[src/rtl/address_bus_low_pkg.sv]
// Shared definitions for the 65C02 low address byte datapath.
// Operand select codes and op-field bit positions.
package address_bus_low_pkg;

  localparam int unsigned OP_A_HI = 4;
  localparam int unsigned OP_A_LO = 2;
  localparam int unsigned OP_B_HI = 1;
  localparam int unsigned OP_B_LO = 0;

  localparam logic [2:0] SRC_ABL  = 3'd0;
  localparam logic [2:0] SRC_PCL  = 3'd1;
  localparam logic [2:0] SRC_DB   = 3'd2;
  localparam logic [2:0] SRC_AHL  = 3'd3;
  localparam logic [2:0] SRC_REG  = 3'd4;
  localparam logic [2:0] SRC_ZERO = 3'd5;

  localparam logic [1:0] B_ZERO = 2'd0;
  localparam logic [1:0] B_REG  = 2'd1;
  localparam logic [1:0] B_DB   = 2'd2;
  localparam logic [1:0] B_AHL  = 2'd3;

endpackage

[src/rtl/address_bus_low_pc_byte.sv]
// One program-counter byte: load/increment register with wrap carry.
// Shared with the high-byte block, which chains on co.
module pc_byte (
  input  logic       clk,
  input  logic       rst,
  input  logic       ld,
  input  logic       inc,
  input  logic [7:0] din,
  output logic [7:0] q,
  output logic       co
);

  logic [7:0] base;
  logic [8:0] sum;

  // With neither ld nor inc, base=q and inc=0, so the register holds.
  always_comb begin
    base = ld ? din : q;
    sum  = {1'b0, base} + {8'b0, inc};
  end

  assign co = sum[8];

  always_ff @(posedge clk or posedge rst) begin
    if (rst) q <= 8'h00;
    else     q <= sum[7:0];
  end

endmodule

[src/rtl/address_bus_low.sv]
// 65C02 low address byte: operand muxes, 8-bit adder, ABL/AHL regs
// and the PCL byte.
module address_bus_low
  import address_bus_low_pkg::*;
(
  input  logic       clk,
  input  logic       RST,
  input  logic [4:0] op,
  input  logic       CI,
  output logic       CO,
  input  logic       ld_ahl,
  input  logic       ld_pc,
  input  logic       inc_pc,
  output logic       pcl_co,
  output logic [7:0] PCL,
  output logic [7:0] ADL,
  input  logic [7:0] DB,
  input  logic [7:0] REG
);

  logic [2:0] a_sel;
  logic [1:0] b_sel;
  logic [7:0] a_src;
  logic [7:0] b_src;
  logic [7:0] abl;
  logic [7:0] ahl;
  logic [8:0] sum;

  assign a_sel = op[OP_A_HI:OP_A_LO];
  assign b_sel = op[OP_B_HI:OP_B_LO];

  always_comb begin
    a_src = 8'h00;
    unique case (1'b1)
      (a_sel == SRC_ABL):  a_src = abl;
      (a_sel == SRC_PCL):  a_src = PCL;
      (a_sel == SRC_DB):   a_src = DB;
      (a_sel == SRC_AHL):  a_src = ahl;
      (a_sel == SRC_REG):  a_src = REG;
      (a_sel >= SRC_ZERO): a_src = 8'h00;
      default:             a_src = 8'h00;
    endcase
  end

  always_comb begin
    b_src = 8'h00;
    unique case (1'b1)
      (b_sel == B_ZERO): b_src = 8'h00;
      (b_sel == B_REG):  b_src = REG;
      (b_sel == B_DB):   b_src = DB;
      (b_sel == B_AHL):  b_src = ahl;
      default:           b_src = 8'h00;
    endcase
  end

  assign sum = {1'b0, a_src} + {1'b0, b_src} + {8'b0, CI};
  assign ADL = sum[7:0];
  assign CO  = sum[8];

  always_ff @(posedge clk or posedge RST) begin
    if (RST) begin
      abl <= 8'h00;
      ahl <= 8'h00;
    end else begin
      abl <= ADL;
      if (ld_ahl) ahl <= DB;
    end
  end

  pc_byte u_pcl (
    .clk (clk),
    .rst (RST),
    .ld  (ld_pc),
    .inc (inc_pc),
    .din (ADL),
    .q   (PCL),
    .co  (pcl_co)
  );

endmodule

[config.mk]
export PLATFORM = asap7
export DESIGN_NAME = address_bus_low
export DESIGN_NICKNAME = d
export VERILOG_FILES = /design/src/rtl/address_bus_low_pkg.sv /design/src/rtl/address_bus_low_pc_byte.sv /design/src/rtl/address_bus_low.sv
export SDC_FILE = /design/constraint.sdc
export NUM_CORES = 1
export LEC_CHECK = 0
export BUFFER_PORTS_ARGS = -buffer_cell BUFx2_ASAP7_75t_R
export CAP_MARGIN = 0
export CORE_ASPECT_RATIO = 0.8
export CORE_UTILIZATION = 40
export CORNER = WC
export CTS_BUF_LIST = BUFx16f_ASAP7_75t_R
export DETAILED_ROUTE_END_ITERATION = 7
export PLACE_DENSITY = 0.65
export SETUP_SLACK_MARGIN = 2.0
export SLEW_MARGIN = 20
export SYNTH_ARGS = -nofsm -noshare
export SYNTH_HDL_FRONTEND = slang
export SYNTH_SLANG_ARGS = --single-unit
[constraint.sdc]
# times in ps, capacitances in fF
create_clock -name clk -period 1130 [get_ports clk]
set_input_delay 169.5 -clock clk [delete_from_list [all_inputs] [get_ports clk]]
set_output_delay 169.5 -clock clk [all_outputs]
set_load 0.5 [all_outputs]
==> results of run 1 <==
synth_stat cells (all sizes together) (2+ instances only):
| library cell | number | share of area |
|---|---|---|
| INV | 45 | 0.058 |
| NOR2 | 12 | 0.030 |
| AOI21 | 4 | 0.013 |
| AND3 | 9 | 0.023 |
| AO221 | 4 | 0.017 |
| NAND3 | 2 | 0.0093 |
| NAND2 | 20 | 0.050 |
| AO211 | 2 | 0.013 |
| XNOR2 | 10 | 0.048 |
| AO32 | 6 | 0.020 |
| NOR3 | 2 | 0.0093 |
| XOR2 | 3 | 0.014 |
| AO21 | 20 | 0.050 |
| MAJ | 5 | 0.019 |
| OR4 | 5 | 0.015 |
| OR3 | 7 | 0.018 |
| AOI22 | 5 | 0.021 |
| OA211 | 4 | 0.013 |
| AND2 | 30 | 0.077 |
| FA | 4 | 0.024 |
| OAI21 | 8 | 0.027 |
| OA21 | 17 | 0.050 |
| OR2 | 4 | 0.010 |
| AO31 | 4 | 0.027 |
| BUF | 11 | 0.032 |
| AND5 | 3 | 0.015 |
| DFFASRHQN | 24 | 0.26 |
worst min-delay path: stages (launching register included):
cell and delay, ps:
DFFASRHQNx1 78, INVx1 18, OA21x2 37
repair_timing:
item,CTS,global route
gates resized for setup,0,13
setup endpoints to repair,0,1
setup buffers,0,3
routing by layer:
layer  up-vias  global-route usage  routed length, um  part of all wire
M7           -                   0                  0                 0
M6           0                   0                  0                 0
M5           0              0.0176                 23             0.029
M1        1074                   -                  -                 -
M2        1552               0.192                318              0.41
M3         160               0.136                351              0.45
M4          25              0.0216                 88              0.11
logic make-up (layout without fill, tap and decap cells):
family                   count (synthesis)  count (layout)  synth area share
other                                    1              24           0.00126
flip-flops                              24              24             0.263
buffers and inverters                   56             115            0.0905
XOR/XNOR                                13              13            0.0614
AND/OR/NAND/NOR                         96              96             0.263
adder cells (fa/ha/maj)                  9               9            0.0425
AO/OA/AOI/OAI                           79              79             0.279
state kept, by name (all words and copies together), names as in the netlist:
signal	count
abl	8
u_pcl.q	8
ahl	8
area by class of cell:
cell class | count | area (um^2)
Fill cell | 465 | 41.4
Multi-Input combinational cell | 197 | 22.5
Sequential cell | 24 | 9.10
Timing Repair Buffer | 66 | 5.10
Inverter | 45 | 2.07
Tap cell | 60 | 1.75
Tie cell | 24 | 1.05
Clock buffer | 3 | 0.962
Clock inverter | 1 | 0.0729
power breakdown:
part           internal (mW)  switching (mW)
Combinational         0.0280          0.0257
Sequential            0.0266         0.00434
Clock                 0.0147         0.00783
through the flow:
step / area, um^2 / instances / total power [mW] / utilization
4_1_cts: 41.9 / 415 / 0.107 / 0.498
2_1_floorplan: 36.0 / 301 / 0.0703 / -
6_report: 42.6 / 420 / 0.108 / 0.507
5_1_grt: 42.6 / 420 / 0.112 / 0.507
3_5_place_dp: 40.8 / 411 / 0.0838 / 0.486
3_3_place_gp: 40.8 / 411 / 0.0835 / 0.486
path summary, 6_finish.rpt:
path	from	cells after the start	endpoint	slack (ps)
max	op[2]	20	pcl_co	36
min	ahl[4]$_DFFE_PP0P_	2	ahl[4]$_DFFE_PP0P_	111
max reg2reg	ahl[0]$_DFFE_PP0P_	20	u_pcl.q[7]$_DFF_PP0_	194
min reg2reg	ahl[4]$_DFFE_PP0P_	2	ahl[4]$_DFFE_PP0P_	111
max in group asynchronous	RST	3	ahl[2]$_DFFE_PP0P_	909
min in group asynchronous	RST	3	u_pcl.q[6]$_DFF_PP0_	185
==> flow_summary.toml, run 1 <==
[global_route]
grt_pass1_vias = 2617
gr-total-overflow = 0
grtUsageTotal = 0.0749
grt_pass1_wl_um = 1240
grt_max_degree = 25

[floorplanning]
start_util = 0.413
dieArea_um2 = 128
chipHeight_um = 10.3
core-area_um2 = 84.0
ios = 45
rows = 30
die_w_um = 12.4

[timing]
fmax_mhz = 914
drv_slew = 0
post-route-min-period_ps = 1094
max_slew.worst_pin.slew_ps = 167
setup_viol_count_final = 0
fin_skew_ps = 2.91
fin_tns_setup_ps = 0
hold_slack_ps = 111
postLayoutSetupSlackWorst_ps = 36.4
rsz0062_at_grt = "true"
max-slew-margin-rel = 0.479
finalHoldViolations = 0
fin_crit_sh = 0.968

[synthesis]
yosys_warnings = 1
syn_avg_cell_area_um2 = 0.125
synthArstFlopShare = 1.00
syn_area_um2 = 34.7
synth_seq_cells = 24
syn_inst = 278
yosysUniqueCellTypes = 41
synthFlopType = "DFFASRHQNx1"
seq_area_frac_synth = 0.263

[power]
ir_drop_v = 0.00107
powerDensity_nw_per_um2 = 2520
p_leak_nw = 410

[setup_path]
cp.required_ps = 961
slowest_stage = "FAx1"
slowest_delay_ps = 72
setup.worst_path.class = "input pin to output port"
path_buf_inv = 6
worstPathCellList = "BUFx12f -> INVx2 -> AND3x1 -> AO21x1 -> AOI22x1 -> FAx1 -> FAx1 -> MAJx2 -> MAJx2 -> MAJx2 -> MAJx2 -> FAx1 -> INVx1 -> FAx1 -> INVx1 -> NAND2x1 -> OAI21x1 -> INVx1 -> AND4x1 -> BUFx3"
cp-start-kind = "input pin"
cp_top_family = "adder cells"
critPathMaxFanout = 8
cp.arrival_ps = 924
end_kind = "output port"

[layout]
nets = 392
mostFrequentLayoutCell = "BUFx2"
drive_above_1_share = 0.428
synthToLayoutAreaGrowth_pct = 22.9
diodes = 0
layout_common_cells = "BUFx2, INVx1, AND2x2"

[clock_tree]
clockBufferDepth = 2
cts_made_buffers = 3
cts_max_level = 1
holdBufCountCts = 0
insertion_delay_ps = 52
cts_tree = "built"
numClockSinks = 24
clk_pin_slew_ps = 17
ctsRootBufferMaster = "BUFx16f"

[detailed_routing]
drt_pass1_iterations = 3
drc = 0
wl_per_cell_um = 1.86
wirelength_um = 781
via_per_inst = 6.69
drtIter0Drc = 41
antenna_left = 0
vias = 2811

[hold_path]
hold_class = "flip-flop to flip-flop"

[placement]
pre_cts_slack_ps = 10.1
portBuffers = 44
place_congestion = 0.541
dp_hpwl_um = 655

[flow_run]
maxCapViolations = 0

[status]
status = "complete, no violations"
No activity file was read; power rests on OpenSTA's default activity.
==> inputs of run 2 (changes only) <==
--- a/config.mk
+++ b/config.mk
@@ -5,6 +5,7 @@
 export SDC_FILE = /design/constraint.sdc
 export NUM_CORES = 1
 export LEC_CHECK = 0
+export ABC_AREA = 1
 export BUFFER_PORTS_ARGS = -buffer_cell BUFx2_ASAP7_75t_R
 export CAP_MARGIN = 0
 export CORE_ASPECT_RATIO = 0.8
==> flow_summary.toml, run 2 <==
[status]
status = "complete, no violations"

[setup_path]
cp.arrival_ps = 912
path_buf_inv = 4
cp-start-kind = "input pin"
setup.worst_path.class = "input pin to output port"
reg2reg_slack_ps = 386
end_kind = "output port"
worst_path_most_repeated_cell = "FAx1"
cp.required_ps = 961
cp_top_family = "adder cells"
critPathMaxFanout = 7
slowest_delay_ps = 82
slowest_stage = "FAx1"
worstPathCellList = "BUFx2 -> INVx4 -> AND3x1 -> NAND2x1 -> AND5x1 -> FAx1 -> FAx1 -> AOI21x1 -> OAI21x1 -> OR3x1 -> AO21x1 -> FAx1 -> INVx1 -> FAx1 -> NOR2x1 -> AO21x1 -> NOR2x1 -> BUFx2"

[detailed_routing]
drtIter0Drc = 19
wl_m2_um = 293
topRoutingLayerUsed = "M5"
vias = 2410
antenna_left = 0
wl_m4_um = 47
drt_pass1_iterations = 4
via_per_inst = 6.07
wl_per_cell_um = 1.74
wirelength_um = 691
m3_length_um = 328
drc = 0

[placement]
pre_cts_slack_ps = 23.6
portBuffers = 44
place_congestion = 0.514
dp_hpwl_um = 583

[floorplanning]
rows = 30
die_w_um = 12.3
chipHeight_um = 10.2
ios = 45
dieArea_um2 = 126
core-area_um2 = 82.7
start_util = 0.409

[clock_tree]
cts_max_level = 1
numClockSinks = 24
clk_pin_slew_ps = 17
insertion_delay_ps = 52
ctsRootBufferMaster = "BUFx16f"
cts_made_buffers = 3
ctsResizeCount = 0
cts_tree = "built"
clockBufferDepth = 2

[layout]
reg_top3 = "abl x8, ahl x8, u_pcl.q x8"
drive_above_1_share = 0.288
synthToLayoutAreaGrowth_pct = 18.3
nets = 369
fillers = 456
mostFrequentLayoutCell = "BUFx2"
diodes = 0
layout_common_cells = "BUFx2, INVx1, NAND2x1"

[synthesis]
yosysUniqueCellTypes = 36
synth_area_leader_cell = "DFFASRHQNx1"
yosysTopAreaCellShare = 0.269
syn_area_um2 = 33.8
yosys-top-cells-area = "DFFASRHQNx1, NAND2x1, NAND3x1"
synth_seq_cells = 24
synthArstFlopShare = 1.00
synthTopCellsByCount = "INVx1, NAND2x1, NOR2x1"
syn_inst = 266
seq_area_frac_synth = 0.269
synth.most_common_cell = "INVx1"
syn_avg_cell_area_um2 = 0.127
yosys_warnings = 1
synthFlopType = "DFFASRHQNx1"

[timing]
postLayoutSetupSlackWorst_ps = 48.6
hold_slack_ps = 110
max_slew.worst_pin.slew_ps = 169
drv_slew = 0
fin_skew_ps = 2.98
post-route-min-period_ps = 1081
fin_crit_sh = 0.957
max-slew-margin-rel = 0.473
fin_tns_setup_ps = 0
setup_viol_count_final = 0
rsz0062_at_grt = "false"
finalHoldViolations = 0
fmax_mhz = 925

[power]
intPower_mw = 0.0590
powerDensity_nw_per_um2 = 2330
pwr-share-comb = 0.458
p_sw_mw = 0.0338
ir_drop_v = 0.000991
power.share.clock = 0.239
pwr-share-seq = 0.303
p_sw_frac = 0.362
p_leak_nw = 365

[global_route]
grt_pass1_wl_um = 1150
grt_pass1_vias = 2456
grt_max_degree = 25
grtUsageTotal = 0.0722
gr-total-overflow = 0

[flow_run]
maxCapViolations = 0

[hold_path]
hold_class = "flip-flop to flip-flop"
[run 2: cell count changes in the layout (fill, tap and decap cells not counted), sizes merged, moves of 6 or more]
cell	before	now
NOR2	12	35
AND2	30	8
NAND2	20	38
NAND3	2	19
OA21	17	3
BUF	69	56
AOI21	4	13
XNOR2	10	2
AO32	6	0
[run 2: final timing paths]
path / startpoint / to / cells after the start
worst max-delay path: op[4] / pcl_co / 18
worst min-delay path: ahl[0]$_DFFE_PP0P_ / ahl[0]$_DFFE_PP0P_ / 2
worst max register to register: u_pcl.q[0]$_DFF_PP0_ / u_pcl.q[7]$_DFF_PP0_ / 15
worst min register to register: ahl[0]$_DFFE_PP0P_ / ahl[0]$_DFFE_PP0P_ / 2
max in group asynchronous: RST / ahl[3]$_DFFE_PP0P_ / 3
min in group asynchronous: RST / u_pcl.q[6]$_DFF_PP0_ / 3
[run 2: logic make-up (layout without fill, tap and decap cells)]
family | Yosys count | count (layout) | share of synthesized area
AO/OA/AOI/OAI | 47 | 47 | 0.155
XOR/XNOR | 8 | 8 | 0.0383
adder cells (fa/ha/maj) | 4 | 4 | 0.0241
buffers and inverters | 57 | 105 | 0.110
flip-flops | 24 | 24 | 0.269
other | 1 | 24 | 0.00129
AND/OR/NAND/NOR | 125 | 125 | 0.403
[run 2: stage by stage]
step           cells  instance area [um^2]  utilization  power (mW)
6_report         397                  40.0        0.484      0.0931
5_1_grt          397                  40.0        0.484      0.0971
4_1_cts          396                  39.9        0.483      0.0938
3_5_place_dp     392                  38.9        0.471      0.0714
3_3_place_gp     392                  38.9        0.471      0.0711
2_1_floorplan    289                  34.8            -      0.0602
[run 2: layer usage]
layer	vias to the layer above	track usage
M3	93	0.144
M6	0	0
M2	1341	0.168
M7	-	0
M1	951	-
M5	0	0.0175
M4	25	0.0208
[run 2: worst min-delay path, delay by kind of cell (launching register included)]
family          cells  cell delay (ps)
flops               1               85
compound gates      1               27
simple gates        1               19
[run 2: timing repair]
action / 4_1_cts / 5_1_grt
hold buffers: 0 / 0
setup endpoints to repair: 0 / 1
setup buffers: 0 / 1
[run 2: layout make-up]
class	instances	area, um^2	share of cell area
multi-input combinational	184	21.0	0.524
sequential	24	9.10	0.227
timing repair buffer	53	3.86	0.0965
inverter	48	2.26	0.0565
tap	60	1.75	0.0437
tie	24	1.05	0.0262
clock buffer	3	0.962	0.0240
clock inverter	1	0.0583	0.00146
[run 2: power by group through the flow]
| stage | sequential, mW | combinational [mW] | clock (mW) |
|---|---|---|---|
| finish | 0.0282 | 0.0427 | 0.0223 |
| detailed placement | 0.0285 | 0.0428 | 0 |
| global route | 0.0285 | 0.0454 | 0.0232 |
| CTS | 0.0283 | 0.0430 | 0.0225 |
| floorplan | 0.0281 | 0.0321 | 0 |
| global placement | 0.0284 | 0.0426 | 0 |
==> inputs of run 3 (changes only) <==
==> constraint.sdc (replaced) <==
# times in ps, capacitances in fF
create_clock -name clk -period 940 [get_ports clk]
set_input_delay 141 -clock clk [delete_from_list [all_inputs] [get_ports clk]]
set_output_delay 141 -clock clk [all_outputs]
set_load 0.5 [all_outputs]
==> flow_summary.toml, run 3 (synthesis gave the netlist of run 2 again) <==
[layout]
fillers = 490
final_cell_area_um2 = 44.0
synthToLayoutAreaGrowth_pct = 29.9
nets = 406
seq_area_um2 = 9.10
diodes = 0
reg_top3 = "abl x8, ahl x8, u_pcl.q x8"
multi_input_area_um2 = 21.3
mostFrequentLayoutCell = "BUFx2"
layout_common_cells = "BUFx2, INVx1, NAND2x1"
drive_above_1_share = 0.366
post-route-util = 0.532

[hold_path]
hold_class = "flip-flop to flip-flop"
hold_end = "ahl[2]$_DFFE_PP0P_"
hp-start = "ahl[2]$_DFFE_PP0P_"
whs_path_depth = 2

[detailed_routing]
wl_per_cell_um = 1.67
drt_pass1_iterations = 2
vias = 2560
drtIter0Drc = 35
drc = 0
wirelength_um = 724
antenna_left = 0
via_per_inst = 5.90

[power]
ir_drop_v = 0.00126
p_leak_nw = 443
power_mw = 0.118
powerDensity_nw_per_um2 = 2680

[timing]
post-route-min-period_ps = 926
max_slew.worst_pin.slew_ps = 174
drv_slew = 0
fin_crit_sh = 0.986
rsz0062_at_grt = "true"
max-slew-margin-rel = 0.455
fin_tns_setup_ps = 0
fin_skew_ps = 2.68
hold_slack_ps = 108
setup_viol_count_final = 0
finalHoldViolations = 0
fmax_mhz = 1080

[clock_tree]
cts_made_buffers = 3
cts_tree = "built"
insertion_delay_ps = 52
cts_max_level = 1
numClockSinks = 24
clockBufferDepth = 2
clk_pin_slew_ps = 17
ctsRootBufferMaster = "BUFx16f"

[placement]
place_congestion = 0.524
placed_area_um2 = 41.4
dp_hpwl_um = 608
portBuffers = 44

[floorplanning]
ios = 45
die_w_um = 12.3
start_util = 0.409
rows = 30
dieArea_um2 = 126
chipHeight_um = 10.2
core-area_um2 = 82.7

[global_route]
grt_max_degree = 25
gr-total-overflow = 0
grtUsageTotal = 0.0733
grt_pass1_wl_um = 1170
grt_pass1_vias = 2473

[setup_path]
worst-r2r-cell-count = 16
reg2reg_to = "u_pcl.q[7]$_DFF_PP0_"
cp.required_ps = 799
critPathMaxFanout = 7
setup.worst_path.class = "input pin to output port"
slowest_stage = "FAx1"
slowest_delay_ps = 81
worstPathCellList = "BUFx12f -> INVx4 -> AND3x4 -> NAND2x1 -> AND5x1 -> FAx1 -> FAx1 -> AOI21x1 -> OAI21x1 -> OR3x1 -> AO21x1 -> FAx1 -> INVx1 -> FAx1 -> NOR2x1 -> AO21x1 -> NOR2x1 -> BUFx3"
cp.arrival_ps = 785
reg2reg_slack_ps = 191
end_kind = "output port"
cp-start-kind = "input pin"
timing.rr.start = "ahl[0]$_DFFE_PP0P_"
cp_top_family = "adder cells"
path_buf_inv = 4
worst_path_most_repeated_cell = "FAx1"

[flow_run]
maxCapViolations = 0

[status]
status = "complete, no violations"
## run 3: cell type report
cell class	instances	area share
Tap cell	60	0.0398
Timing Repair Buffer	90	0.169
Multi-Input combinational cell	184	0.486
Clock inverter	1	0.00166
Inverter	48	0.0514
Tie cell	24	0.0239
Sequential cell	24	0.207
Clock buffer	3	0.0219
## run 3: where the power goes
| group | internal (mW) | switching, mW |
|---|---|---|
| logic | 0.0270 | 0.0292 |
| clock network | 0.0177 | 0.00949 |
| registers | 0.0305 | 0.00326 |
## run 3: worst max-delay path by stage
| stage | start | endpoint | slack [ps] | cells past startpoint |
|---|---|---|---|---|
| finish | op[2] | pcl_co | 14 | 18 |
| global route | op[2] | pcl_co | -19 | 18 |
| CTS | op[2] | pcl_co | 2 | 16 |
| detailed placement | op[3] | pcl_co | -21 | 18 |
| global placement | op[4] | pcl_co | -13 | 18 |
| floorplan | op[4] | pcl_co | -50 | 18 |
## run 3: worst register-to-register path, stage by stage, from the launching register on
cell         delay, ps
DFFASRHQNx1         98
INVx1               31
AO22x2              39
AOI21x1             18
FAx1                62
FAx1                62
AOI21x1             33
OAI21x1             21
OR3x1               47
AO21x1              39
FAx1                32
INVx1               28
FAx1                88
NOR2x1              24
AO21x1              34
BUFx2               33
XOR2x1              30
## run 3: timing repair
action | CTS | global route
pin swaps | 9 | 11
setup buffers | 2 | 4
cloned | 0 | 0
hold buffers | 0 | 0
gates resized for setup | 8 | 14
endpoints found under the setup margin | 1 | 2
## run 3: per-layer routing
metal  routed length, um  share of wire  vias to the layer above  track usage
M1                     -              -                     1024            -
M7                     0              0                        -            0
M3                   345           0.48                      123        0.146
M6                     0              0                        0            0
M5                    17          0.023                        0       0.0124
M2                   299           0.41                     1392        0.175
M4                    61          0.084                       21       0.0208
## run 3: stage by stage
step,setup WS (ps),std cells
after floorplan,-50.5,289
after global placement,-13.3,424
after detailed placement,-21.4,424
after CTS,2.05,430
after global routing,-18.8,434
final,13.5,434
